$ cat src/rtl/mux_4_1.sv
`default_nettype none
// ============================================================================
// Module      : mux_4_1
// Description : Parameterised 4-to-1 word multiplexer with a registered
//               output. The word picked by `sel` is captured on every rising
//               edge of `clk`, giving downstream logic a glitch-free,
//               clock-aligned result one cycle after the inputs are sampled.
//
// Parameters  : ANCHO  - data width in bits (>= 1) for a/b/c/d/out
//
// Ports       : clk    in   1      system clock, rising-edge active
//               rst_n  in   1      synchronous active-low reset
//               a      in   ANCHO  data word 0 (sel = 2'b00)
//               b      in   ANCHO  data word 1 (sel = 2'b01)
//               c      in   ANCHO  data word 2 (sel = 2'b10)
//               d      in   ANCHO  data word 3 (sel = 2'b11)
//               sel    in   2      select code
//               out    out  ANCHO  registered selected word
//
// Revision    : 1.0  initial release
// ============================================================================
module mux_4_1 #(
    parameter int ANCHO = 4
) (
    input  logic             clk,
    input  logic             rst_n,
    input  logic [ANCHO-1:0] a,
    input  logic [ANCHO-1:0] b,
    input  logic [ANCHO-1:0] c,
    input  logic [ANCHO-1:0] d,
    input  logic [1:0]       sel,
    output logic [ANCHO-1:0] out
);

    localparam logic [1:0] c_SEL_A = 2'b00;
    localparam logic [1:0] c_SEL_B = 2'b01;
    localparam logic [1:0] c_SEL_C = 2'b10;
    localparam logic [1:0] c_SEL_D = 2'b11;

    logic [ANCHO-1:0] w_out_d;
    logic [ANCHO-1:0] r_out_q;

    // The four select codes cover the whole 2-bit space, so the leading
    // default only exists to make the block obviously latch-free; it is
    // never the final value for a known `sel`.
    always_comb begin
        w_out_d = '0;
        case (sel)
            c_SEL_A: w_out_d = a;
            c_SEL_B: w_out_d = b;
            c_SEL_C: w_out_d = c;
            c_SEL_D: w_out_d = d;
        endcase
    end

    always_ff @(posedge clk) begin
        if (!rst_n) begin
            r_out_q <= '0;
        end else begin
            r_out_q <= w_out_d;
        end
    end

    assign out = r_out_q;

endmodule
`default_nettype wire

$ cat config.mk
export PLATFORM = asap7
export DESIGN_NAME = mux_4_1
export DESIGN_NICKNAME = d
export VERILOG_FILES = /design/src/rtl/mux_4_1.sv
export SDC_FILE = /design/constraint.sdc
export NUM_CORES = 1
export LEC_CHECK = 0
export BUFFER_PORTS_ARGS = -buffer_cell BUFx2_ASAP7_75t_R
export CAP_MARGIN = 20
export CORE_AREA = 1 1 5.1 5.3
export CORNER = TC
export CTS_BUF_LIST = BUFx4_ASAP7_75t_R
export CTS_CLUSTER_DIAMETER = 40
export DETAILED_ROUTE_END_ITERATION = 8
export DIE_AREA = 0 0 6.1 6.3
export GPL_ROUTABILITY_DRIVEN = 0
export HOLD_SLACK_MARGIN = 10.0
export PLACE_DENSITY = 0.59
export SETUP_SLACK_MARGIN = 5.0
export SLEW_MARGIN = 25
export SYNTH_ARGS = -nofsm -noshare
export SYNTH_HDL_FRONTEND = slang
export SYNTH_SLANG_ARGS = --single-unit
$ cat constraint.sdc
# times in ps, capacitances in fF
create_clock -name clk -period 113 [get_ports clk]
set_clock_uncertainty 5 [all_clocks]
set_input_delay 5.65 -clock clk [delete_from_list [all_inputs] [get_ports clk]]
set_output_delay 5.65 -clock clk [all_outputs]
set_load 1 [all_outputs]
# Word level (Yosys, flattened, before mapping)
# Index checks and enable logic that the tools add are counted.
# Widths: inputs -> output; s select.
dict set report classes {
  n_mux 1
  n_eq_ne 3
  reduce_logical 1
}
# operator n
set op_table {}
lappend op_table {{$pmux 4 s4} 1}
lappend op_table {{$eq 2x2->1 const B} 2}
lappend op_table {{$eq 2x1->1 const B} 1}
lappend op_table {{$logic_not 2->1} 1}
dict set report totals {
  elab_cells 6
  register_bits 4
  input_bits 20
  out_inout_bits 4
}

# Logic depth before layout (Yosys ltp)
# Gate-level depths: netlist (run 1).
dict set report depth {
  word_depth 2
  mapped_depth 3
  mapped_depth_nobuf 3
}

# Least setup slack after synthesis (run 1)
# OpenSTA, ideal clock, no wires.
dict set report synth_timing {
  path_type {input-to-reg}
  from {input sel[1]}
  to {register r_out_q[0] (netlist: out[0])}
  t_arrival_ps 57.4
  required_time_ps 89.9
  setup_slack_ps 32.5
  path_stages 3
  setup_ps 18.1
  cell_sequence {AND2x2 AO21x1 AO22x2}
}
dict set report synth_between {
  elab_chain_cells 2
  word_cells_on_any_way 5
  classes_between {3 x eq/ne; 1 x mux; 1 x reduce/logical}
}
# item line_no
set synth_rtl {}
lappend synth_rtl {{from (decl)} 31} ;# input logic [1:0] sel,
lappend synth_rtl {{$eq 2x2->1 (tied with other cells)} 48} ;# case (sel)
lappend synth_rtl {{$pmux 4 s4 (*)} 48}
lappend synth_rtl {{to (signal assigned)} 60} ;# r_out_q <= w_out_d;
lappend synth_rtl {{to (decl)} 41} ;# logic [ANCHO-1:0] r_out_q;
# Mark *: on every way between the ends. The rest lies on a longest branch, timed or not.
# A chain may end at the register's enable or synchronous reset.

# Worst setup path in the final report (run 1)
dict set report layout_timing {
  from {register r_out_q[2] (netlist: out[2])}
  to {output out[2]}
}
# item line_no
set layout_rtl {}
lappend layout_rtl {{to (decl)} 32} ;# output logic [ANCHO-1:0] out
# No word-level cell between the ends.

==> metrics.md, run 1 <==
| Metric | Value |
|---|---|
| Status | finished, violations left |
| Failing checks | negative setup slack |
| Global routing M2 resource utilization | 4.40% |
| GRT Residual Overflow | 0 |
| Buffer and inverter count on the worst path | 2 |
| Yosys Warn Count | 1 |
| Vias | 375 |
| Endpoints failing hold | 0 |
| Clk pwr share | 41.1% |
| CP cell instances | INVx1 -> BUFx3 |
| Startpoint class of the critical path | flip-flop |
| Comb pwr share | 28.2% |
| Worst Path Max Fanout | 1 |
| Busiest layer in global routing | M3 |
| Critical Path AT | 118 ps |
| Fill count | 92 |
| Fin util | 43.6% |
| Slew margin rel. | 87.4% |
| Wl on M2 | 19 um |
| Global-route wire length before repair | 148 um |
| CTS tree | done |
| Syn_nets | 52 |
| Clock Tree Root | BUFx4 |
| Max-Cap Viols | 0 |
| Family with the most delay on the worst path | flip-flops |
| Area Overhead vs Synth | 95.6% |
| Crit path time final | 129 ps |
| Max stage delay cell, worst path | DFFHQNx1 |
| Final setup vio count | 4 |
| Setup Fix Bufs, Post-CTS | 0 |
| Ant. Diodes | 0 |
| Synth Instances | 32 |
| Synth Cell Area | 3.66 um2 |
| Hpwl dp | 71.9 um |
| Pre-CTS WS | -7.87 ps |
| Leak pwr | 5.99 nW |
| Multi-input gate area | 2.16 um2 |
| Vias per Instance | 3.91 |
| DIE AREA | 38.4 um2 |
| Number of port buffers | 23 |
| # rows | 15 |
| Final period utilization | 114% |
| WL M4 | 19 um |
| M4 Use GR | 4.13% |
| Layout cell share with drive strength beyond 1 | 74.2% |
| Number of synthesized register bits | 4 |
| Die height | 6.30 um |
| Crit end category | primary output |
| Sw Pwr | 0.0303 mW |
| Die X-Extent | 6.10 um |
| CTS clock-pin slew for the worst setup and hold paths | 10 ps |
| Register area share after synthesis | 31.9% |
| Ports | 24 |
| Initial DRC count | 1 |
| # DRC | 0 |
| Crit path required time | 102 ps |
| Nets@finish | 88 |
| Wire length on M3 | 27 um |
| M3 Use GR | 4.56% |
| Clock sinks | 4 |
| CTS Buffer Depth | 2 |
| Commonest non-fill, non-tap cell in the layout | BUFx2 |
| Largest net degree at the start of global routing | 10 |
| Peak supply drop | 4940 uV |
| HP Class | primary input to flip-flop |
| DRT Pass-1 Iters | 2 |
| Vias in the first global route | 458 |
| GRT Total Usage | 3.25% |
| Number of flip-flops under the largest register name | 4 |
| CP Class | flip-flop to primary output |
| Routed Antenna Nets | 0 |
| Pwr dens | 21,300 nW/um2 |
| Unrepaired setup endpoints after global routing | yes |
| Sequential standard cell area | 1.17 um2 |
| WL final | 78 um |
| Power Internal | 0.122 mW |
| Syn Area/Cell | 0.114 um2 |
| Sw Share | 19.8% |
| CTS buffer count | 3 |
| Routed WL per cell | 0.813 um |
| Most frequent cells in the layout | BUFx2, AND2x2, AO21x1 |
| Highest clock rate | 7750 MHz |
| Initial core utilization | 22.3% |
| Crit path setup slack, layout | -16.0 ps |
| Slew of the pin with the lowest slew margin | 40.4 ps |
| Max stage delay on crit path | 48 ps |
| Sequential Power Share | 30.8% |
| Synth cell types | 6 |
| Core Area | 16.4 um2 |
| # H-tree levels | 1 |
| Slew Limit Fails | 0 |
## metrics by stage
stage,cells,total power [mW],setup TNS (ps),instance area (um2),hold WS (ps)
finish,96,0.153,-63.6,7.16,14.8
global placement,85,0.0844,-27.0,6.21,42.7
detailed placement,85,0.0844,-30.7,6.21,43.3
CTS,96,0.154,-66.0,7.16,14.3
floorplan,32,0.0672,0,3.66,25.3
global route,96,0.159,-78.8,7.16,15.4
## metal layers
layer	part of all wire (%)	vias to the layer above
M2	24	157
M7	0	-
M1	-	174
M3	35	29
M4	24	15
M6	0	0
M5	15	0
## tightest hold or removal path: stages
cell	delay (ps)
BUFx2	15
AO21x1	18
AO22x2	20
BUFx2	17
## synth_stat cells
cell type	count	share of area (%)
INVx1	5	6.0
DFFHQNx1	4	32
INVx6	1	3.2
AND2x2	10	24
AO21x1	8	19
AO22x2	4	16
## cell type report
type                    instances  share of cell area [%]
clock buffers                   3                    4.28
inverters                       6                    4.68
multi-input cells              22                    30.1
flip-flops and latches          4                    16.3
well taps                      30                    12.2
repair buffers                 31                    32.4
## logic make-up after synthesis
family | Yosys count | share of synthesized area (%)
simple gates | 10 | 23.9
buf+inv | 6 | 9.16
compound gates | 12 | 35.1
flops | 4 | 31.9
## final timing paths
check	start	endpoint	cells after the start
hold / removal	a[2]	out[2]	4
setup / recovery	out[2]	out[2]	2
## what timing repair did
action / 4_1_cts / 5_1_grt
hold buffers: 8 / 0
endpoints found under the hold margin: 4 / 0
setup endpoints to repair: 4 / 4
gates resized for setup: 4 / 0
cloned: 0 / 0
## power by group through the flow
stage	combinational (mW)	sequential, mW	clock (mW)
detailed placement	0.0366	0.0479	0
global placement	0.0365	0.0479	0
finish	0.0430	0.0469	0.0627
CTS	0.0434	0.0469	0.0637
global route	0.0456	0.0470	0.0666
floorplan	0.0193	0.0478	0
Power figures use the tool's default switching activity.
==> run 2, diff against run 1 <==
Settings changed: GPL_TIMING_DRIVEN set to 0, PLACE_DENSITY 0.59 to 0.57, REMOVE_ABC_BUFFERS set to 1.
==> metrics.md, run 2 (synthesized netlist as in run 1, its figures left out) <==
| Metric | Value |
|---|---|
| # DRC | 0 (unchanged) |
| CTS clock-pin slew for the worst setup and hold paths | 10 ps (about the same) |
| Failing checks | negative setup slack |
| Peak supply drop | 4590 uV (-7.1%) |
| Crit end category | primary output |
| GRT Total Usage | 3.19% (-0.058 points) |
| Hpwl dp | 70.7 um (-1.7%) |
| Crit path setup slack, layout | -16.0 ps (+0.0586 ps) |
| Ant. Diodes | 0 (unchanged) |
| Pre-CTS WS | -8.61 ps (-0.740 ps) |
| CP Class | flip-flop to primary output |
| Sequential standard cell area | 1.17 um2 (unchanged) |
| Number of port buffers | 23 (unchanged) |
| GRT Residual Overflow | 0 (unchanged) |
| CTS Buffer Depth | 2 (unchanged) |
| Vias per Instance | 3.77 (-3.5%) |
| Endpoints failing hold | 0 (unchanged) |
| Die X-Extent | 6.10 um (unchanged) |
| Initial DRC count | 0 (-1) |
| Clock sinks | 4 (unchanged) |
| Fill count | 100 (+8.7%) |
| Post-Layout Cell Count | 96 (unchanged) |
| Final period utilization | 114% (about the same) |
| Clock Tree Root | BUFx4 |
| Die height | 6.30 um (unchanged) |
| Status | finished, violations left |
| Slew margin rel. | 87.1% (-0.24 points) |
| # rows | 15 (unchanged) |
| Commonest non-fill, non-tap cell in the layout | BUFx2 |
| HP Class | primary input to flip-flop |
| Largest net degree at the start of global routing | 10 (unchanged) |
| DRT Pass-1 Iters | 1 (-1) |
| Startpoint class of the critical path | flip-flop |
| DIE AREA | 38.4 um2 (unchanged) |
| Nets@finish | 88 (unchanged) |
| Slew of the pin with the lowest slew margin | 41.1 ps (+0.768 ps) |
| CP cell instances | INVx1 -> BUFx3 |
| Final setup TNS | -63.6 ps (-0.0834 ps) |
| Max-Cap Viols | 0 (unchanged) |
| Placed Instances | 85 (unchanged) |
| Leak pwr | 5.99 nW (unchanged) |
| Buffer and inverter count on the worst path | 2 (unchanged) |
| Highest clock rate | 7750 MHz (about the same) |
| Multi-input gate area | 2.16 um2 (unchanged) |
| Fin util | 43.6% (unchanged) |
| CTS tree | done |
| Initial core utilization | 22.3% (unchanged) |
| Ports | 24 (unchanged) |
| Crit path time final | 129 ps (-0.0586 ps) |
| Area Overhead vs Synth | 95.6% (unchanged) |
| Layout cell share with drive strength beyond 1 | 74.2% (unchanged) |
| Pwr dens | 21,300 nW/um2 (about the same) |
| # H-tree levels | 1 (unchanged) |
| Core Area | 16.4 um2 (unchanged) |
| Family with the most delay on the worst path | flip-flops |
| Worst hold slack | 14.7 ps (-0.146 ps) |
| Global-route wire length before repair | 145 um (-2.0%) |
| Worst Path Max Fanout | 1 (unchanged) |
| Routed Antenna Nets | 0 (unchanged) |
| Vias in the first global route | 436 (-4.8%) |
| Most frequent cells in the layout | BUFx2, AND2x2, AO21x1 |
| Number of flip-flops under the largest register name | 4 (unchanged) |
| WL final | 80 um (+2.6%) |
| Final setup vio count | 4 (unchanged) |
| CTS buffer count | 3 (unchanged) |
| Max stage delay on crit path | 48 ps (about the same) |
| Unrepaired setup endpoints after global routing | yes |
| Crit path required time | 102 ps (about the same) |
| Slew Limit Fails | 0 (unchanged) |
| Routed WL per cell | 0.833 um (+2.6%) |
| Vias | 362 (-3.5%) |
| Max stage delay cell, worst path | DFFHQNx1 |
| Critical Path AT | 118 ps (about the same) |
run 2: layout make-up:
cell class              count  share of cell area (%)
multi-input cells          22                    30.1
well taps                  30                    12.2
clock buffers               3                    4.28
flip-flops and latches      4                    16.3
inverters                   6                    4.68
repair buffers             31                    32.4
run 2: report_power, final:
part | internal [mW] | switching, mW | total [mW]
sequential | 0.0461 | 0.000808 | 0.0470
combinational | 0.0292 | 0.0138 | 0.0430
clock | 0.0470 | 0.0156 | 0.0626
total | 0.122 | 0.0302 | 0.153
run 2: layer usage:
metal | vias up | wire length [um] | global-route usage, %
M7 | - | 0 | 0
M6 | 0 | 0 | 0
M5 | 0 | 11 | 3.81
M4 | 14 | 20 | 4.13
M3 | 27 | 29 | 4.96
M2 | 147 | 19 | 3.47
M1 | 174 | - | -
run 2: final timing paths:
path,end,slack [ps],cells past startpoint,from
hold / removal,out[2],15,4,a[2]
setup / recovery,out[3],-16,2,out[3]
run 2: timing repair:
| item | in CTS | in global routing |
|---|---|---|
| setup endpoints to repair | 4 | 4 |
| gates resized for setup | 4 | 0 |
| hold endpoints to repair | 4 | 0 |
| hold buffers | 8 | 0 |
| setup buffers | 0 | 0 |
run 2: tightest hold or removal path: cells and delay by family:
kind                   cells  cell delay (ps)
AO/OA/AOI/OAI              2               38
buffers and inverters      2               32
run 2: per-stage QoR:
step | total power, mW | area (um2)
finish | 0.153 | 7.16
global route | 0.159 | 7.16
CTS | 0.154 | 7.16
detailed placement | 0.0845 | 6.21
global placement | 0.0843 | 6.21
floorplan | 0.0672 | 3.66
==> run 3, diff against run 2 <==
Settings changed: GPL_ROUTABILITY_DRIVEN 0 to unset, PLACE_DENSITY 0.57 to 0.47, REMOVE_ABC_BUFFERS 1 to unset.
==> metrics.md, run 3 (synthesized netlist as in run 1, its figures left out) <==
| Metric | Value |
|---|---|
| # rows | 15 (unchanged) |
| Comb pwr share | 28.2% (about the same) |
| Global routing M2 resource utilization | 3.89% (+0.42 points) |
| Setup Fix Bufs, Post-CTS | 0 (unchanged) |
| Pwr dens | 21,400 nW/um2 (+0.39%) |
| Worst hold slack | 15.0 ps (+0.327 ps) |
| Largest net degree at the start of global routing | 10 (unchanged) |
| Sw Pwr | 0.0307 mW (+1.9%) |
| Nets@finish | 88 (unchanged) |
| Leak pwr | 5.99 nW (unchanged) |
| WHS Endpoint | out[2] |
| Hpwl dp | 77.4 um (+9.5%) |
| Startpoint class of the critical path | flip-flop |
| Vias per Instance | 3.98 (+5.5%) |
| Die X-Extent | 6.10 um (unchanged) |
| Pre-CTS WS | -8.33 ps (+0.275 ps) |
| Routed Antenna Nets | 0 (unchanged) |
| Final period utilization | 115% (+1.1 points) |
| Crit path time final | 130 ps (+1.23 ps) |
| GPL Wtd Cong | 0.457 |
| Layout cell share with drive strength beyond 1 | 74.2% (unchanged) |
| Core Area | 16.4 um2 (unchanged) |
| Initial core utilization | 22.3% (unchanged) |
| GRT Total Usage | 3.54% (+0.35 points) |
| DIE AREA | 38.4 um2 (unchanged) |
| Clk pwr share | 41.1% (about the same) |
| Critical Path AT | 120 ps (about the same) |
| Die height | 6.30 um (unchanged) |
| Slew margin rel. | 87.2% (about the same) |
| Vias | 382 (+5.5%) |
| Ports | 24 (unchanged) |
| Crit path required time | 102 ps (about the same) |
| Max-Cap Viols | 0 (unchanged) |
| Sequential Power Share | 30.7% (about the same) |
| Area Overhead vs Synth | 95.6% (unchanged) |
| HP Class | primary input to flip-flop |
| Number of port buffers | 23 (unchanged) |
| Slew Limit Fails | 0 (unchanged) |
| Fill count | 103 (+3.0%) |
| Highest clock rate | 7680 MHz (-0.94%) |
| M3 Use GR | 5.45% (+0.49 points) |
| Worst hold path depth | 4 (unchanged) |
| Wl on M2 | 18 um (-5.3%) |
| Number of flip-flops under the largest register name | 4 (unchanged) |
| Crit path setup slack, layout | -17.2 ps (-1.23 ps) |
| WL final | 89 um (+11%) |
| Most frequent cells in the layout | BUFx2, AND2x2, AO21x1 |
| Unrepaired setup endpoints after global routing | yes |
| Commonest non-fill, non-tap cell in the layout | BUFx2 |
| Initial DRC count | 0 (unchanged) |
| CTS tree | done |
| CP Class | flip-flop to primary output |
| CTS clock-pin slew for the worst setup and hold paths | 10 ps (about the same) |
| Endpoints failing hold | 0 (unchanged) |
| Slew of the pin with the lowest slew margin | 40.9 ps (-0.254 ps) |
| # H-tree levels | 1 (unchanged) |
| Final setup vio count | 4 (unchanged) |
| Peak supply drop | 4220 uV (-8.2%) |
| Crit end category | primary output |
| Status | finished, violations left |
| Failing checks | negative setup slack |
| WL M4 | 14 um (-30%) |
| Busiest layer in global routing | M5 |
| Routed WL per cell | 0.927 um (+11%) |
| Clock sinks | 4 (unchanged) |
| Fin util | 43.6% (unchanged) |
| Sw Share | 20.1% (+0.31 points) |
| CTS buffer count | 3 (unchanged) |
| Power Internal | 0.122 mW (about the same) |
| GRT Residual Overflow | 0 (unchanged) |
| Global-route wire length before repair | 160 um (+10%) |
| CTS Buffer Depth | 2 (unchanged) |
| Clock Tree Root | BUFx4 |
| M4 Use GR | 2.98% (-1.1 points) |
| HP Start | a[2] |
| Worst Path Max Fanout | 1 (unchanged) |
| Wire length on M3 | 34 um (+17%) |
| Vias in the first global route | 475 (+8.9%) |
| # DRC | 0 (unchanged) |
| Ant. Diodes | 0 (unchanged) |
| DRT Pass-1 Iters | 1 (unchanged) |
==> run 3: cell counts in the layout (fill, tap and decap cells not counted) <==
No cell type changed its count.
==> run 3: area by class of cell <==
| type | count | area [um2] | share of cell area [%] |
|---|---|---|---|
| clock buffers | 3 | 0.306 | 4.28 |
| inverters | 6 | 0.335 | 4.68 |
| multi-input cells | 22 | 2.16 | 30.1 |
| flip-flops and latches | 4 | 1.17 | 16.3 |
| well taps | 30 | 0.875 | 12.2 |
| repair buffers | 31 | 2.32 | 32.4 |
==> run 3: how the worst max path moves through the flow <==
| stage | from | end | slack, ps | cells past startpoint |
|---|---|---|---|---|
| floorplan | sel[1] | out[0] | 33 | 3 |
| CTS | out[1] | out[1] | -17 | 2 |
| global placement | sel[1] | out[3] | -8 | 4 |
| finish | out[3] | out[3] | -17 | 2 |
| global route | out[3] | out[3] | -22 | 2 |
| detailed placement | sel[1] | out[3] | -8 | 4 |
==> run 3: what timing repair did <==
| action | in CTS | in global routing |
|---|---|---|
| hold buffers | 8 | 0 |
| cloned | 0 | 0 |
| endpoints found under the hold margin | 4 | 0 |
| resized for setup | 4 | 0 |
| setup endpoints to repair | 4 | 4 |
==> run 3: routing by layer <==
layer / up-vias / share of wire [%]
M4: 20 / 16
M6: 0 / 0
M1: 174 / -
M5: 0 / 24
M2: 159 / 20
M7: - / 0
M3: 29 / 38
==> run 3: through the flow <==
stage,area [um2],cells,setup TNS (ps),power [mW]
6_report,7.16,96,-65.4,0.153
5_1_grt,7.16,96,-81.1,0.159
4_1_cts,7.16,96,-66.7,0.154
3_5_place_dp,6.21,85,-32.2,0.0845
3_3_place_gp,6.21,85,-31.3,0.0845
2_1_floorplan,3.66,32,0,0.0672
==> run 3: worst max-delay path, cell delays in order, from the launching register on <==
cell and delay (ps):
DFFHQNx1 49, INVx1 9, BUFx3 18
==> run 3: power by group through the flow <==
stage	combinational [mW]	sequential, mW	clock, mW
2_1_floorplan	0.0193	0.0478	0
3_3_place_gp	0.0366	0.0479	0
3_5_place_dp	0.0366	0.0479	0
4_1_cts	0.0435	0.0470	0.0639
5_1_grt	0.0455	0.0471	0.0665
6_report	0.0432	0.0470	0.0629
